## src/rtl/scroll_pattern_gen.sv

```systemverilog
//------------------------------------------------------------------------------
// scroll_pattern_gen
//
// Sits between the hvsync_generator outputs and the rgb pins. A programmable
// clock divider emits a one-cycle tick that advances a free-running scroll
// phase. At each frame boundary the phase and the requested display mode are
// latched, so the picture never tears mid-frame. The registered rgb output
// shows one of four scrolling patterns built from those latched values.
//
// Ports:
//   clk          system clock
//   reset        asynchronous, active-low reset
//   display_on   visible-area flag from hvsync_generator
//   hpos, vpos   current pixel / line position (COORD_W bits)
//   frame_start  one-cycle pulse at the frame boundary; latches phase and mode
//   mode         pattern select: 0 solid, 1 h-stripes, 2 v-stripes, 3 checker
//   pause        freezes the divider and the phase accumulator
//   tick_out     one-cycle pulse every DIVISOR unpaused cycles
//   phase        frame-latched scroll phase (PHASE_W bits)
//   rgb          registered {b,g,r} pixel colour
//------------------------------------------------------------------------------
module scroll_pattern_gen #(
   parameter int         COORD_W    = 9,
   parameter int         DIVISOR    = 511,
   parameter int         PHASE_W    = 9,
   parameter int         STEP       = 1,
   parameter int         STRIPE_BIT = 1,
   parameter logic [2:0] COLOR0     = 3'b101,
   parameter logic [2:0] COLOR1     = 3'b111
) (
   input  logic               clk,
   input  logic               reset,
   input  logic               display_on,
   input  logic [COORD_W-1:0] hpos,
   input  logic [COORD_W-1:0] vpos,
   input  logic               frame_start,
   input  logic [1:0]         mode,
   input  logic               pause,
   output logic               tick_out,
   output logic [PHASE_W-1:0] phase,
   output logic [2:0]         rgb
);

   localparam int                 DIV_W       = (DIVISOR > 1) ? $clog2(DIVISOR) : 1;
   localparam logic [DIV_W-1:0]   DIV_LAST    = DIV_W'(DIVISOR - 1);
   localparam logic [PHASE_W-1:0] STEP_INC    = PHASE_W'(STEP);
   localparam int                 SUM_W       = (COORD_W > PHASE_W) ? COORD_W : PHASE_W;
   localparam logic [SUM_W-1:0]   STRIPE_MASK = SUM_W'(1) << STRIPE_BIT;

   logic [DIV_W-1:0]   div_cnt;
   logic [PHASE_W-1:0] phase_live;
   logic [1:0]         mode_q;
   logic [SUM_W-1:0]   h_sum;
   logic [SUM_W-1:0]   v_sum;
   logic               h_bit;
   logic               v_bit;
   logic               p;

   // Divider and phase accumulator. Pause holds the count where it is so
   // the tick cadence resumes without losing or doubling a tick.
   always_ff @(posedge clk or negedge reset) begin
      if (!reset) begin
         div_cnt    <= '0;
         tick_out   <= 1'b0;
         phase_live <= '0;
      end else if (pause) begin
         tick_out <= 1'b0;
      end else if (div_cnt == DIV_LAST) begin
         div_cnt    <= '0;
         tick_out   <= 1'b1;
         phase_live <= phase_live + STEP_INC;
      end else begin
         div_cnt  <= div_cnt + DIV_W'(1);
         tick_out <= 1'b0;
      end
   end

   // Frame latch. Uses the pre-increment phase_live when a tick lands on the
   // same edge; the increment shows up at the following frame boundary.
   always_ff @(posedge clk or negedge reset) begin
      if (!reset) begin
         phase  <= '0;
         mode_q <= 2'd0;
      end else if (frame_start) begin
         phase  <= phase_live;
         mode_q <= mode;
      end
   end

   // Sums wrap at the wider of the coordinate and phase widths. The stripe
   // bit is pulled out with a mask so every sum bit takes part in the logic.
   assign h_sum = SUM_W'(hpos) + SUM_W'(phase);
   assign v_sum = SUM_W'(vpos) + SUM_W'(phase);
   assign h_bit = |(h_sum & STRIPE_MASK);
   assign v_bit = |(v_sum & STRIPE_MASK);

   // Pattern bit selection from the frame-latched mode.
   always_comb begin
      p = 1'b0;
      case (mode_q)
         2'd0:    p = 1'b0;
         2'd1:    p = v_bit;
         2'd2:    p = h_bit;
         default: p = h_bit ^ vpos[STRIPE_BIT];
      endcase
   end

   // Registered colour output, blanked outside the visible area.
   always_ff @(posedge clk or negedge reset) begin
      if (!reset) begin
         rgb <= 3'b000;
      end else begin
         rgb <= display_on ? (p ? COLOR1 : COLOR0) : 3'b000;
      end
   end

endmodule

```

## config.mk

```make
export PLATFORM = ihp-sg13g2
export DESIGN_NAME = scroll_pattern_gen
export DESIGN_NICKNAME = d
export VERILOG_FILES = /design/src/rtl/scroll_pattern_gen.sv
export SDC_FILE = /design/constraint.sdc
export NUM_CORES = 1
export LEC_CHECK = 0
export BUFFER_PORTS_ARGS = -buffer_cell sg13g2_buf_2
export CAP_MARGIN = 20
export CORE_MARGIN = 22
export CORE_UTILIZATION = 57
export DETAILED_ROUTE_END_ITERATION = 6
export GPL_ROUTABILITY_DRIVEN = 0
export GPL_TIMING_DRIVEN = 0
export HOLD_SLACK_MARGIN = 0.08
export PLACE_DENSITY_LB_ADDON = 0.08
export SKIP_CTS_REPAIR_TIMING = 1
export SYNTH_ARGS = -nofsm -noshare
export SYNTH_HDL_FRONTEND = slang
export SYNTH_SLANG_ARGS = --single-unit
```

## constraint.sdc

```tcl
create_clock -name clk -period 3.35 [get_ports clk]
set_clock_uncertainty 0.2 [all_clocks]
set_input_delay 0.1675 -clock clk [delete_from_list [all_inputs] [get_ports clk]]
set_output_delay 0.1675 -clock clk [all_outputs]
set_load 0.01 [all_outputs]
```

==> results.md, run 1 <==
* Outcome: finished clean
* Final net count at 208
* Clock Sinks at 32
* Max-cap violations at 0
* CP peak stage delay at 390 ps
* Final min period at 1670 ps
* Yosys warnings at 1
* DR vias/cell at 5.85
* Area delta synth->final at 19.2%
* Initial antenna violation count at 0
* # Taps at 0
* Crit Reg-Reg Startpoint: div_cnt[1]
* Final Non-Filler Cells at 181
* Total power draw at 0.794 mW
* RSZ-0062 raised after global routing: false
* CP arrival at 1580 ps
* Clk slew on worst S/H paths at 50 ps
* Grt total ovfl at 0
* Crit path max-delay family: buffers and inverters
* Xor and xnor area share after synthesis at 0.0707
* Num CTS Buffers at 9
* Final core utilization at 0.726
* Worst-path maximum fanout at 3
* Final hold vios at 0
* DR DRC count at 0
* FP Rows at 17
* Clk Latency, worst-skew pair at 230 ps
* CP dominant cell by count: dlygate4sd3_1
* Iter 0 DRT Violations at 36
* Die area at 12600 um2
* Compound-Gate Fraction of Synth Area at 0.0442
* Setup_tns at 0 ps
* Post-synthesis mux area share at 0.0816
* Detail Placement HPWL at 3.08 mm
* Worst vdd ir at 1.13 mV
* Post-synthesis simple-gate area fraction at 0.190
* Critical path type: in2reg
* Crit path capture type: flip-flop
* Multi-input logic area at 1030 um2
* Die Y at 112 um
* Sequential fraction of the synthesis area at 0.588
* Largest family of logic cells by synthesized area: simple AND/OR/NAND/NOR gates
* Bufs and invs on worst path at 5
* I/O Pins at 38
* First-pass GRT wire length at 6.38 mm
* Worst R2R Path Depth at 6
* Vias at 1058
* Fmax at 600 MHz
* Synthesis-stage register bit count at 32
* PwrDens at 250 nW/um2
* Endpoints failing setup at 0
* Unique masters post-synth at 25
* Total wire length at 4.20 mm
* Initial core utilization at 0.609
* Slowest cell on crit path: dlygate4sd3_1
* Worst flop-to-flop path endpoint: phase_live[3]
* Rel. slew slack at 0.845
* Longest Clk Path Bufs at 2
* Hold Crit Class: reg2reg
* Synth Area per Inst at 20.4 um2
* Syn Std Cell Area at 2670 um2
* Post-DR wirelength/cell at 23.2 um
* Top_reg_cell synth: dfrbpq_1
* CP cell instances: dlygate4sd3_1, buf_2, buf_1, nand2_1, dlygate4sd3_1, o21ai_1, dlygate4sd3_1
* CTS tree: built
* Leak Pwr at 91.4 nW
* Share of layout cells above drive strength 1 at 0.199
* R2R Setup Slk at 1930 ps
* CP required at 3270 ps
* Largest net degree at the start of global routing at 9
* Transition time at the pin with the least slew margin at 388 ps
* Syn_nets at 156
* CP Launch Type: input pin
* Final Max Tran Viols at 0
* Port-buffer cells at 23
* Mapped Cells at 131
* Filler Cell Count at 209
* Most frequent cells in the layout: 32 x buf_2, 32 x dfrbpq_1, 12 x mux2_1
* Overall routing resource usage at 0.0472
* Max-fanout violation count at 0
* Worst hold start: phase_live[8]
* Vias in the first global route at 1040
* Ant. Diodes at 0
* CTS root buf: buf_2
* Register Area at 1570 um2
* Placed cells at 162
* Period utilization at 0.498
* Core Footprint at 4380 um2
* Die Wd at 112 um
* Routed Antenna Nets at 0
* H-tree depth at 3
* Hold endpoint: phase_live[8]
* First drt pass iteration count at 4
* Worst hold stages at 1
* Smallest hold slack at 91.0 ps
## registers in the layout, indices dropped and copies added, names as in the netlist
| name | count |
|---|---|
| div_cnt | 9 |
| phase | 9 |
| phase_live | 9 |
| mode_q | 2 |
| rgb | 2 |
| tick_out | 1 |
## worst max-delay path by stage
| stage | from | slack, ps | cells after the start | endpoint |
|---|---|---|---|---|
| after floorplan | div_cnt[1] | 2080 | 5 | phase_live[3] |
| after global placement | pause | 1870 | 6 | phase_live[3] |
| after detailed placement | pause | 1890 | 7 | phase_live[3] |
| after CTS | div_cnt[1] | 1920 | 6 | phase_live[3] |
| after global routing | frame_start | 1620 | 7 | mode_q[0] |
| final | frame_start | 1680 | 7 | mode_q[0] |
## logic make-up after synthesis
kind of cell	after synthesis
AO/OA/AOI/OAI	13
XOR/XNOR	13
AND/OR/NAND/NOR	51
flip-flops	32
multiplexers	12
buffers and inverters	10
## report_power, final
group          total, mW  switching, mW  internal (mW)
Combinational     0.0843         0.0423         0.0420
Sequential         0.579         0.0189          0.560
Clock              0.131         0.0789         0.0525
## through the flow
stage | setup slack [ps] | instance area [um2]
6_report | 1680 | 3180
5_1_grt | 1620 | 3180
3_5_place_dp | 1890 | 2930
3_3_place_gp | 1870 | 2880
2_1_floorplan | 2080 | 2670
4_1_cts | 1920 | 3020
## layer usage
layer / up-vias / GRT usage / wire [um]
Metal5: - / 0 / 0
Metal4: 0 / 0 / 62
Metal3: 13 / 0.0732 / 1780
Metal2: 462 / 0.122 / 2350
Metal1: 583 / - / -
## Yosys cell counts, types with 3 or more instances
cell type / instances / area [um2]
xnor2_1: 10 / 145
nand4_1: 8 / 87.1
inv_1: 6 / 32.7
nand2_1: 9 / 65.3
buf_1: 3 / 21.8
nor3_1: 4 / 36.3
nand3_1: 7 / 63.5
nor2_1: 3 / 21.8
dfrbpq_1: 32 / 1570
xor2_1: 3 / 43.5
mux2_1: 12 / 218
nor2b_1: 4 / 36.3
o21ai_1: 11 / 99.8
## final cells by class
cell class	count	area share
buffer	4	0.0114
clock buffer	9	0.0257
inverter	6	0.0103
multi-input combinational	89	0.324
sequential	32	0.493
timing repair buffer	41	0.135
No activity file was read; power rests on OpenSTA's default activity.
==> run 2: changes to the inputs <==
--- a/config.mk
+++ b/config.mk
@@ -7,8 +7,9 @@
 export LEC_CHECK = 0
 export BUFFER_PORTS_ARGS = -buffer_cell sg13g2_buf_2
 export CAP_MARGIN = 20
+export CORE_ASPECT_RATIO = 1.25
 export CORE_MARGIN = 22
-export CORE_UTILIZATION = 57
+export CORE_UTILIZATION = 48
 export DETAILED_ROUTE_END_ITERATION = 6
 export GPL_ROUTABILITY_DRIVEN = 0
 export GPL_TIMING_DRIVEN = 0
==> constraint.sdc (replaced) <==
create_clock -name clk -period 1.5 [get_ports clk]
set_clock_uncertainty 0.2 [all_clocks]
set_input_delay 0.075 -clock clk [delete_from_list [all_inputs] [get_ports clk]]
set_output_delay 0.075 -clock clk [all_outputs]
set_load 0.01 [all_outputs]
==> run 2 against run 1 <==
Net effect: global-route usage barely moved; hold slack worse by 22 ps; sequential share of layout area shrank 1.0 points; combinational power up 140%; die area rose by 12%; first-iteration DRC count fell by 11%; cell count increased by 0.55%; clock power grew to 3.1 times the previous value; non-clock buffer count grew 1; largest cell class unchanged; total power increased by 140%.
==> results.md, run 2 (synthesis results as in run 1) <==
* Area delta synth->final at 21.7%
* PwrDens at 589 nW/um2 (+140%)
* Leak Pwr at 143 nW (+56%)
* Final WS setup at 100 ps (-1580 ps)
* Clk slew on worst S/H paths at 40 ps (about the same)
* Multi-input logic area at 1030 um2 (unchanged)
* Endpoints failing setup at 0 (unchanged)
* H-tree depth at 3 (unchanged)
* Top Registers: div_cnt: 9 flops, phase: 9 flops, phase_live: 9 flops
* Hold Crit Class: in2reg
* Vias in the first global route at 1095 (+5.3%)
* Detail Placement HPWL at 3.27 mm (+6.2%)
* Placed cells at 162 (unchanged)
* CP Launch Type: flip-flop
* Port-buffer cells at 23 (unchanged)
* Die area at 14100 um2 (+12%)
* Transition time at the pin with the least slew margin at 393 ps (+4.43 ps)
* WL Metal4 at 85 um (+37%)
* FP Rows at 21 (+4)
* CTS tree: built
* Routed Antenna Nets at 0 (unchanged)
* Smallest hold slack at 68.8 ps (-22.3 ps)
* # Taps at 0 (unchanged)
* CP arrival at 1300 ps (-280 ps)
* Die Y at 127 um (+13%)
* Final min period at 1400 ps
* CTS root buf: buf_4
* Wl on Metal2 at 2.61 mm (+11%)
* Most frequent cells in the layout: 32 x dfrbpq_1, 24 x buf_2, 12 x mux2_1
* Final Max Tran Viols at 0 (unchanged)
* Grt total ovfl at 0 (unchanged)
* Max-cap violations at 0 (unchanged)
* Post-DR wirelength/cell at 24.2 um (+4.4%)
* Outcome: finished clean
* Crit path capture type: flip-flop
* Rel. slew slack at 0.843 (-0.00177)
* DR DRC count at 0 (unchanged)
* Overall routing resource usage at 0.0470 (-0.000265)
* Final net count at 209 (+0.48%)
* Worst vdd ir at 5.07 mV (+350%)
* Final Non-Filler Cells at 182 (+0.55%)
* Most common cell after layout, fill and taps aside: dfrbpq_1
* Worst-path maximum fanout at 6 (+3)
* Num CTS Buffers at 9 (unchanged)
* Dpl ws at 84.9 ps (-1810 ps)
* Largest net degree at the start of global routing at 9 (unchanged)
* Clock Sinks at 32 (unchanged)
* Total wire length at 4.41 mm (+5.0%)
* Initial antenna violation count at 0 (unchanged)
* Final hold vios at 0 (unchanged)
* I/O Pins at 38 (unchanged)
* First-pass GRT wire length at 6.98 mm (+9.4%)
* Period utilization at 0.933
* Core Footprint at 5260 um2 (+20%)
* Max-fanout violation count at 0 (unchanged)
* Initial core utilization at 0.507 (-0.102)
* Ant. Diodes at 0 (unchanged)
* Register Area at 1570 um2 (unchanged)
* Filler Cell Count at 278 (+33%)
* First drt pass iteration count at 4 (unchanged)
* Clk Latency, worst-skew pair at 220 ps (about the same)
* Vias at 1075 (+1.6%)
* CP required at 1400 ps (-1870 ps)
* Iter 0 DRT Violations at 32 (-11%)
* DR vias/cell at 5.91 (+1.0%)
* Longest Clk Path Bufs at 2 (unchanged)
* Share of layout cells above drive strength 1 at 0.203 (+0.00440)
* Critical path type: reg2reg
* WL Metal3 at 1.71 mm (-4.2%)
* Fmax at 714 MHz
* Die Wd at 111 um (-1.5%)
run 2: changes by cell type in the layout (fill, tap and decap cells not counted), sizes merged:
cell	change
dlygate4sd3	+1
run 2: final cells by class:
class	count	area share
Sequential cell	32	0.483
Multi-Input combinational cell	89	0.317
Timing Repair Buffer	42	0.138
Clock buffer	9	0.0402
Buffer	4	0.0112
Inverter	6	0.0101
run 2: worst paths after layout:
| path | slack, ps | endpoint | cells past startpoint | from |
|---|---|---|---|---|
| min in group asynchronous | 360 | rgb[1] | 3 | reset |
| max in group asynchronous | 180 | phase[2] | 5 | reset |
| worst max-delay path | 100 | phase_live[7] | 5 | div_cnt[1] |
| worst max register to register | 100 | phase_live[7] | 5 | div_cnt[1] |
| worst min register to register | 80 | phase_live[8] | 1 | phase_live[8] |
| worst min-delay path | 70 | rgb[1] | 5 | hpos[1] |
run 2: per-stage QoR:
step / setup TNS (ps) / utilization / instance area [um2] / power (mW)
2_1_floorplan: 0 / - / 2670 / 1.42
3_3_place_gp: 0 / 0.547 / 2880 / 1.47
3_5_place_dp: 0 / 0.558 / 2930 / 1.48
4_1_cts: 0 / 0.583 / 3060 / 1.89
5_1_grt: -15.4 / 0.617 / 3250 / 1.99
6_report: 0 / 0.617 / 3250 / 1.91
run 2: layer usage:
metal | global-route usage | part of all wire
Metal2 | 0.133 | 0.59
Metal3 | 0.0647 | 0.39
Metal4 | 0 | 0.019
Metal5 | 0 | 0
run 2: power breakdown:
| group | internal [mW] | switching, mW |
|---|---|---|
| Combinational | 0.102 | 0.103 |
| Clock | 0.219 | 0.184 |
| Sequential | 1.25 | 0.0478 |
| Total | 1.58 | 0.335 |
run 2: critical path: stages (launching register included):
cell	delay, ps
dfrbpq_1	220
nand3b_1	110
buf_4	110
nor3_1	320
nand4_1	200
xnor2_1	130
==> run 3: changes to the inputs <==
==> constraint.sdc (replaced) <==
create_clock -name clk -period 1.5 [get_ports clk]
set_clock_uncertainty 0.2 [all_clocks]
set_input_delay 0.225 -clock clk [delete_from_list [all_inputs] [get_ports clk]]
set_output_delay 0.225 -clock clk [all_outputs]
set_load 0.01 [all_outputs]
==> run 3 against run 2 <==
Net effect: hold slack better by 11 ps; non-clock buffer count down 5; first-iteration DRC count up 25%; maximum frequency up 1.1%; global-route usage unchanged; sequential cell count unchanged; register-to-register slack better by 20 ps; via count down 2.6%; clock power about the same; sequential share of layout area up 1.2 points; core utilization down 1.6 points; total power down 1.2%; critical path type unchanged.
==> results.md, run 3 (synthesis results as in run 1) <==
* Die area at 14100 um2 (unchanged)
* Final Max Tran Viols at 0 (unchanged)
* Max-fanout violation count at 0 (unchanged)
* Final min period at 1380 ps (-15.2 ps)
* Port-buffer cells at 23 (unchanged)
* CP peak stage delay at 320 ps (about the same)
* CP arrival at 1290 ps (about the same)
* Iter 0 DRT Violations at 40 (+25%)
* Die Wd at 111 um (unchanged)
* Worst hold start: phase_live[8]
* Switching portion of total power at 0.173 (-0.00182)
* Placed cell areas at 2930 um2 (unchanged)
* Rel. slew slack at 0.843 (about the same)
* CTS root buf: buf_4
* Post-DR wirelength/cell at 24.0 um (-0.70%)
* Endpoints failing setup at 0 (unchanged)
* Grt Metal2 use at 0.133 (unchanged)
* Grt total ovfl at 0 (unchanged)
* Net Sw Power at 0.327 mW (-2.2%)
* Largest net degree at the start of global routing at 9 (unchanged)
* Crit path max-delay family: simple AND/OR/NAND/NOR gates
* PwrDens at 597 nW/um2 (+1.4%)
* Multi-input logic area at 1030 um2 (unchanged)
* Num CTS Buffers at 9 (unchanged)
* I/O Pins at 38 (unchanged)
* CTS tree: built
* FP Rows at 21 (unchanged)
* Vias at 1047 (-2.6%)
* Longest Clk Path Bufs at 2 (unchanged)
* H-tree depth at 3 (unchanged)
* Final net count at 204 (-2.4%)
* Sequential share of power at 0.688 (+0.006)
* Final instance area at 3160 um2 (-2.5%)
* Die Y at 127 um (unchanged)
* First-pass GRT wire length at 6.98 mm (unchanged)
* Setup_tns at 0 ps (unchanged)
* Fmax at 722 MHz (+1.1%)
* Part of the power in the clock network at 0.213 (+0.002)
* Period utilization at 0.923 (-0.0101)
* Critical path type: reg2reg
* Routed Antenna Nets at 0 (unchanged)
* Metal4 usage at 0 (unchanged)
* DR vias/cell at 5.92 (+0.15%)
* Placed cells at 162 (unchanged)
* Worst-path maximum fanout at 6 (unchanged)
* Crit path capture type: flip-flop
* Critical path launch point: div_cnt[1]
* DR DRC count at 0 (unchanged)
* Internal cell power at 1.56 mW (-0.97%)
* Bufs and invs on worst path at 1 (unchanged)
* Ant. Diodes at 0 (unchanged)
* Metal3 Usage GRT at 0.0647 (unchanged)
* Hold Crit Class: reg2reg
* Final hold vios at 0 (unchanged)
* Filler Cell Count at 281 (+1.1%)
* Slowest cell on crit path: nor3_1
* Max-cap violations at 0 (unchanged)
* Initial core utilization at 0.507 (unchanged)
* Initial antenna violation count at 0 (unchanged)
* Dpl ws at -14.4 ps (-99.3 ps)
* Top Registers: div_cnt: 9 flops, phase: 9 flops, phase_live: 9 flops
* Global route hottest layer: Metal2
* Detail Placement HPWL at 3.27 mm (unchanged)
* Most frequent cells in the layout: 32 x dfrbpq_1, 24 x buf_2, 12 x mux2_1
* Worst vdd ir at 4.48 mV (-11%)
* # Taps at 0 (unchanged)
* Total wire length at 4.26 mm (-3.4%)
* Leak Pwr at 147 nW (+2.8%)
* Overall routing resource usage at 0.0470 (unchanged)
* Vias in the first global route at 1095 (unchanged)
* Comb power frac at 0.098 (-0.009)
* Transition time at the pin with the least slew margin at 395 ps (+1.97 ps)
* Most common cell after layout, fill and taps aside: dfrbpq_1
* Final WS setup at 116 ps (+15.2 ps)
* Outcome: finished clean
* First drt pass iteration count at 4 (unchanged)
* Register Area at 1570 um2 (unchanged)
* Share of layout cells above drive strength 1 at 0.209 (+0.00574)
* Area delta synth->final at 18.6%
* CP Launch Type: flip-flop
* Crit Reg-Reg Startpoint: div_cnt[1]
* Clk slew on worst S/H paths at 40 ps (about the same)
* Clock Sinks at 32 (unchanged)
* CP required at 1400 ps (about the same)
* Core Footprint at 5260 um2 (unchanged)
* Clk Latency, worst-skew pair at 220 ps (about the same)
* CP cell instances: nand3b_1, buf_4, nor3_1, nand4_1, xnor2_1
* Final Non-Filler Cells at 177 (-2.7%)
* Smallest hold slack at 79.5 ps (+10.7 ps)
* RSZ-0062 raised after global routing: false
## run 3: changes by cell type in the layout (fill, tap and decap cells not counted)
cell           delta
dlygate4sd3_1     -5
## run 3: worst reg2reg max path, stage delays in order, from the launching register on
cell and delay, ps:
dfrbpq_1 210, nand3b_1 100, buf_4 100, nor3_1 320, nand4_1 210, xnor2_1 130
## run 3: cell type report
class | instances | share of cell area
sequential | 32 | 0.495
multi-input combinational | 89 | 0.326
timing repair buffer | 37 | 0.116
clock buffer | 9 | 0.0413
buffer | 4 | 0.0115
inverter | 6 | 0.0103
## run 3: power by group through the flow
stage | sequential, mW | combinational [mW] | clock (mW)
after floorplan | 1.30 | 0.118 | 0
after global placement | 1.31 | 0.160 | 0
after detailed placement | 1.31 | 0.172 | 0
after CTS | 1.30 | 0.175 | 0.413
after global routing | 1.31 | 0.210 | 0.443
final | 1.30 | 0.185 | 0.403
## run 3: final timing paths
check	slack (ps)	cells past startpoint	endpoint
max reg2reg	120	5	phase_live[7]
min	80	1	phase_live[8]
min in group asynchronous	150	2	rgb[1]
max in group asynchronous	400	4	phase[2]
min reg2reg	80	1	phase_live[8]
max	120	5	phase_live[7]
## run 3: stage by stage
step	utilization	total power, mW
2_1_floorplan	-	1.42
3_3_place_gp	0.547	1.47
3_5_place_dp	0.558	1.48
4_1_cts	0.583	1.89
5_1_grt	0.602	1.96
6_report	0.602	1.89
## run 3: layer usage
layer	vias up	routed length, um
Metal5	-	0
Metal4	0	56
Metal3	14	1710
Metal2	454	2490
Metal1	579	-
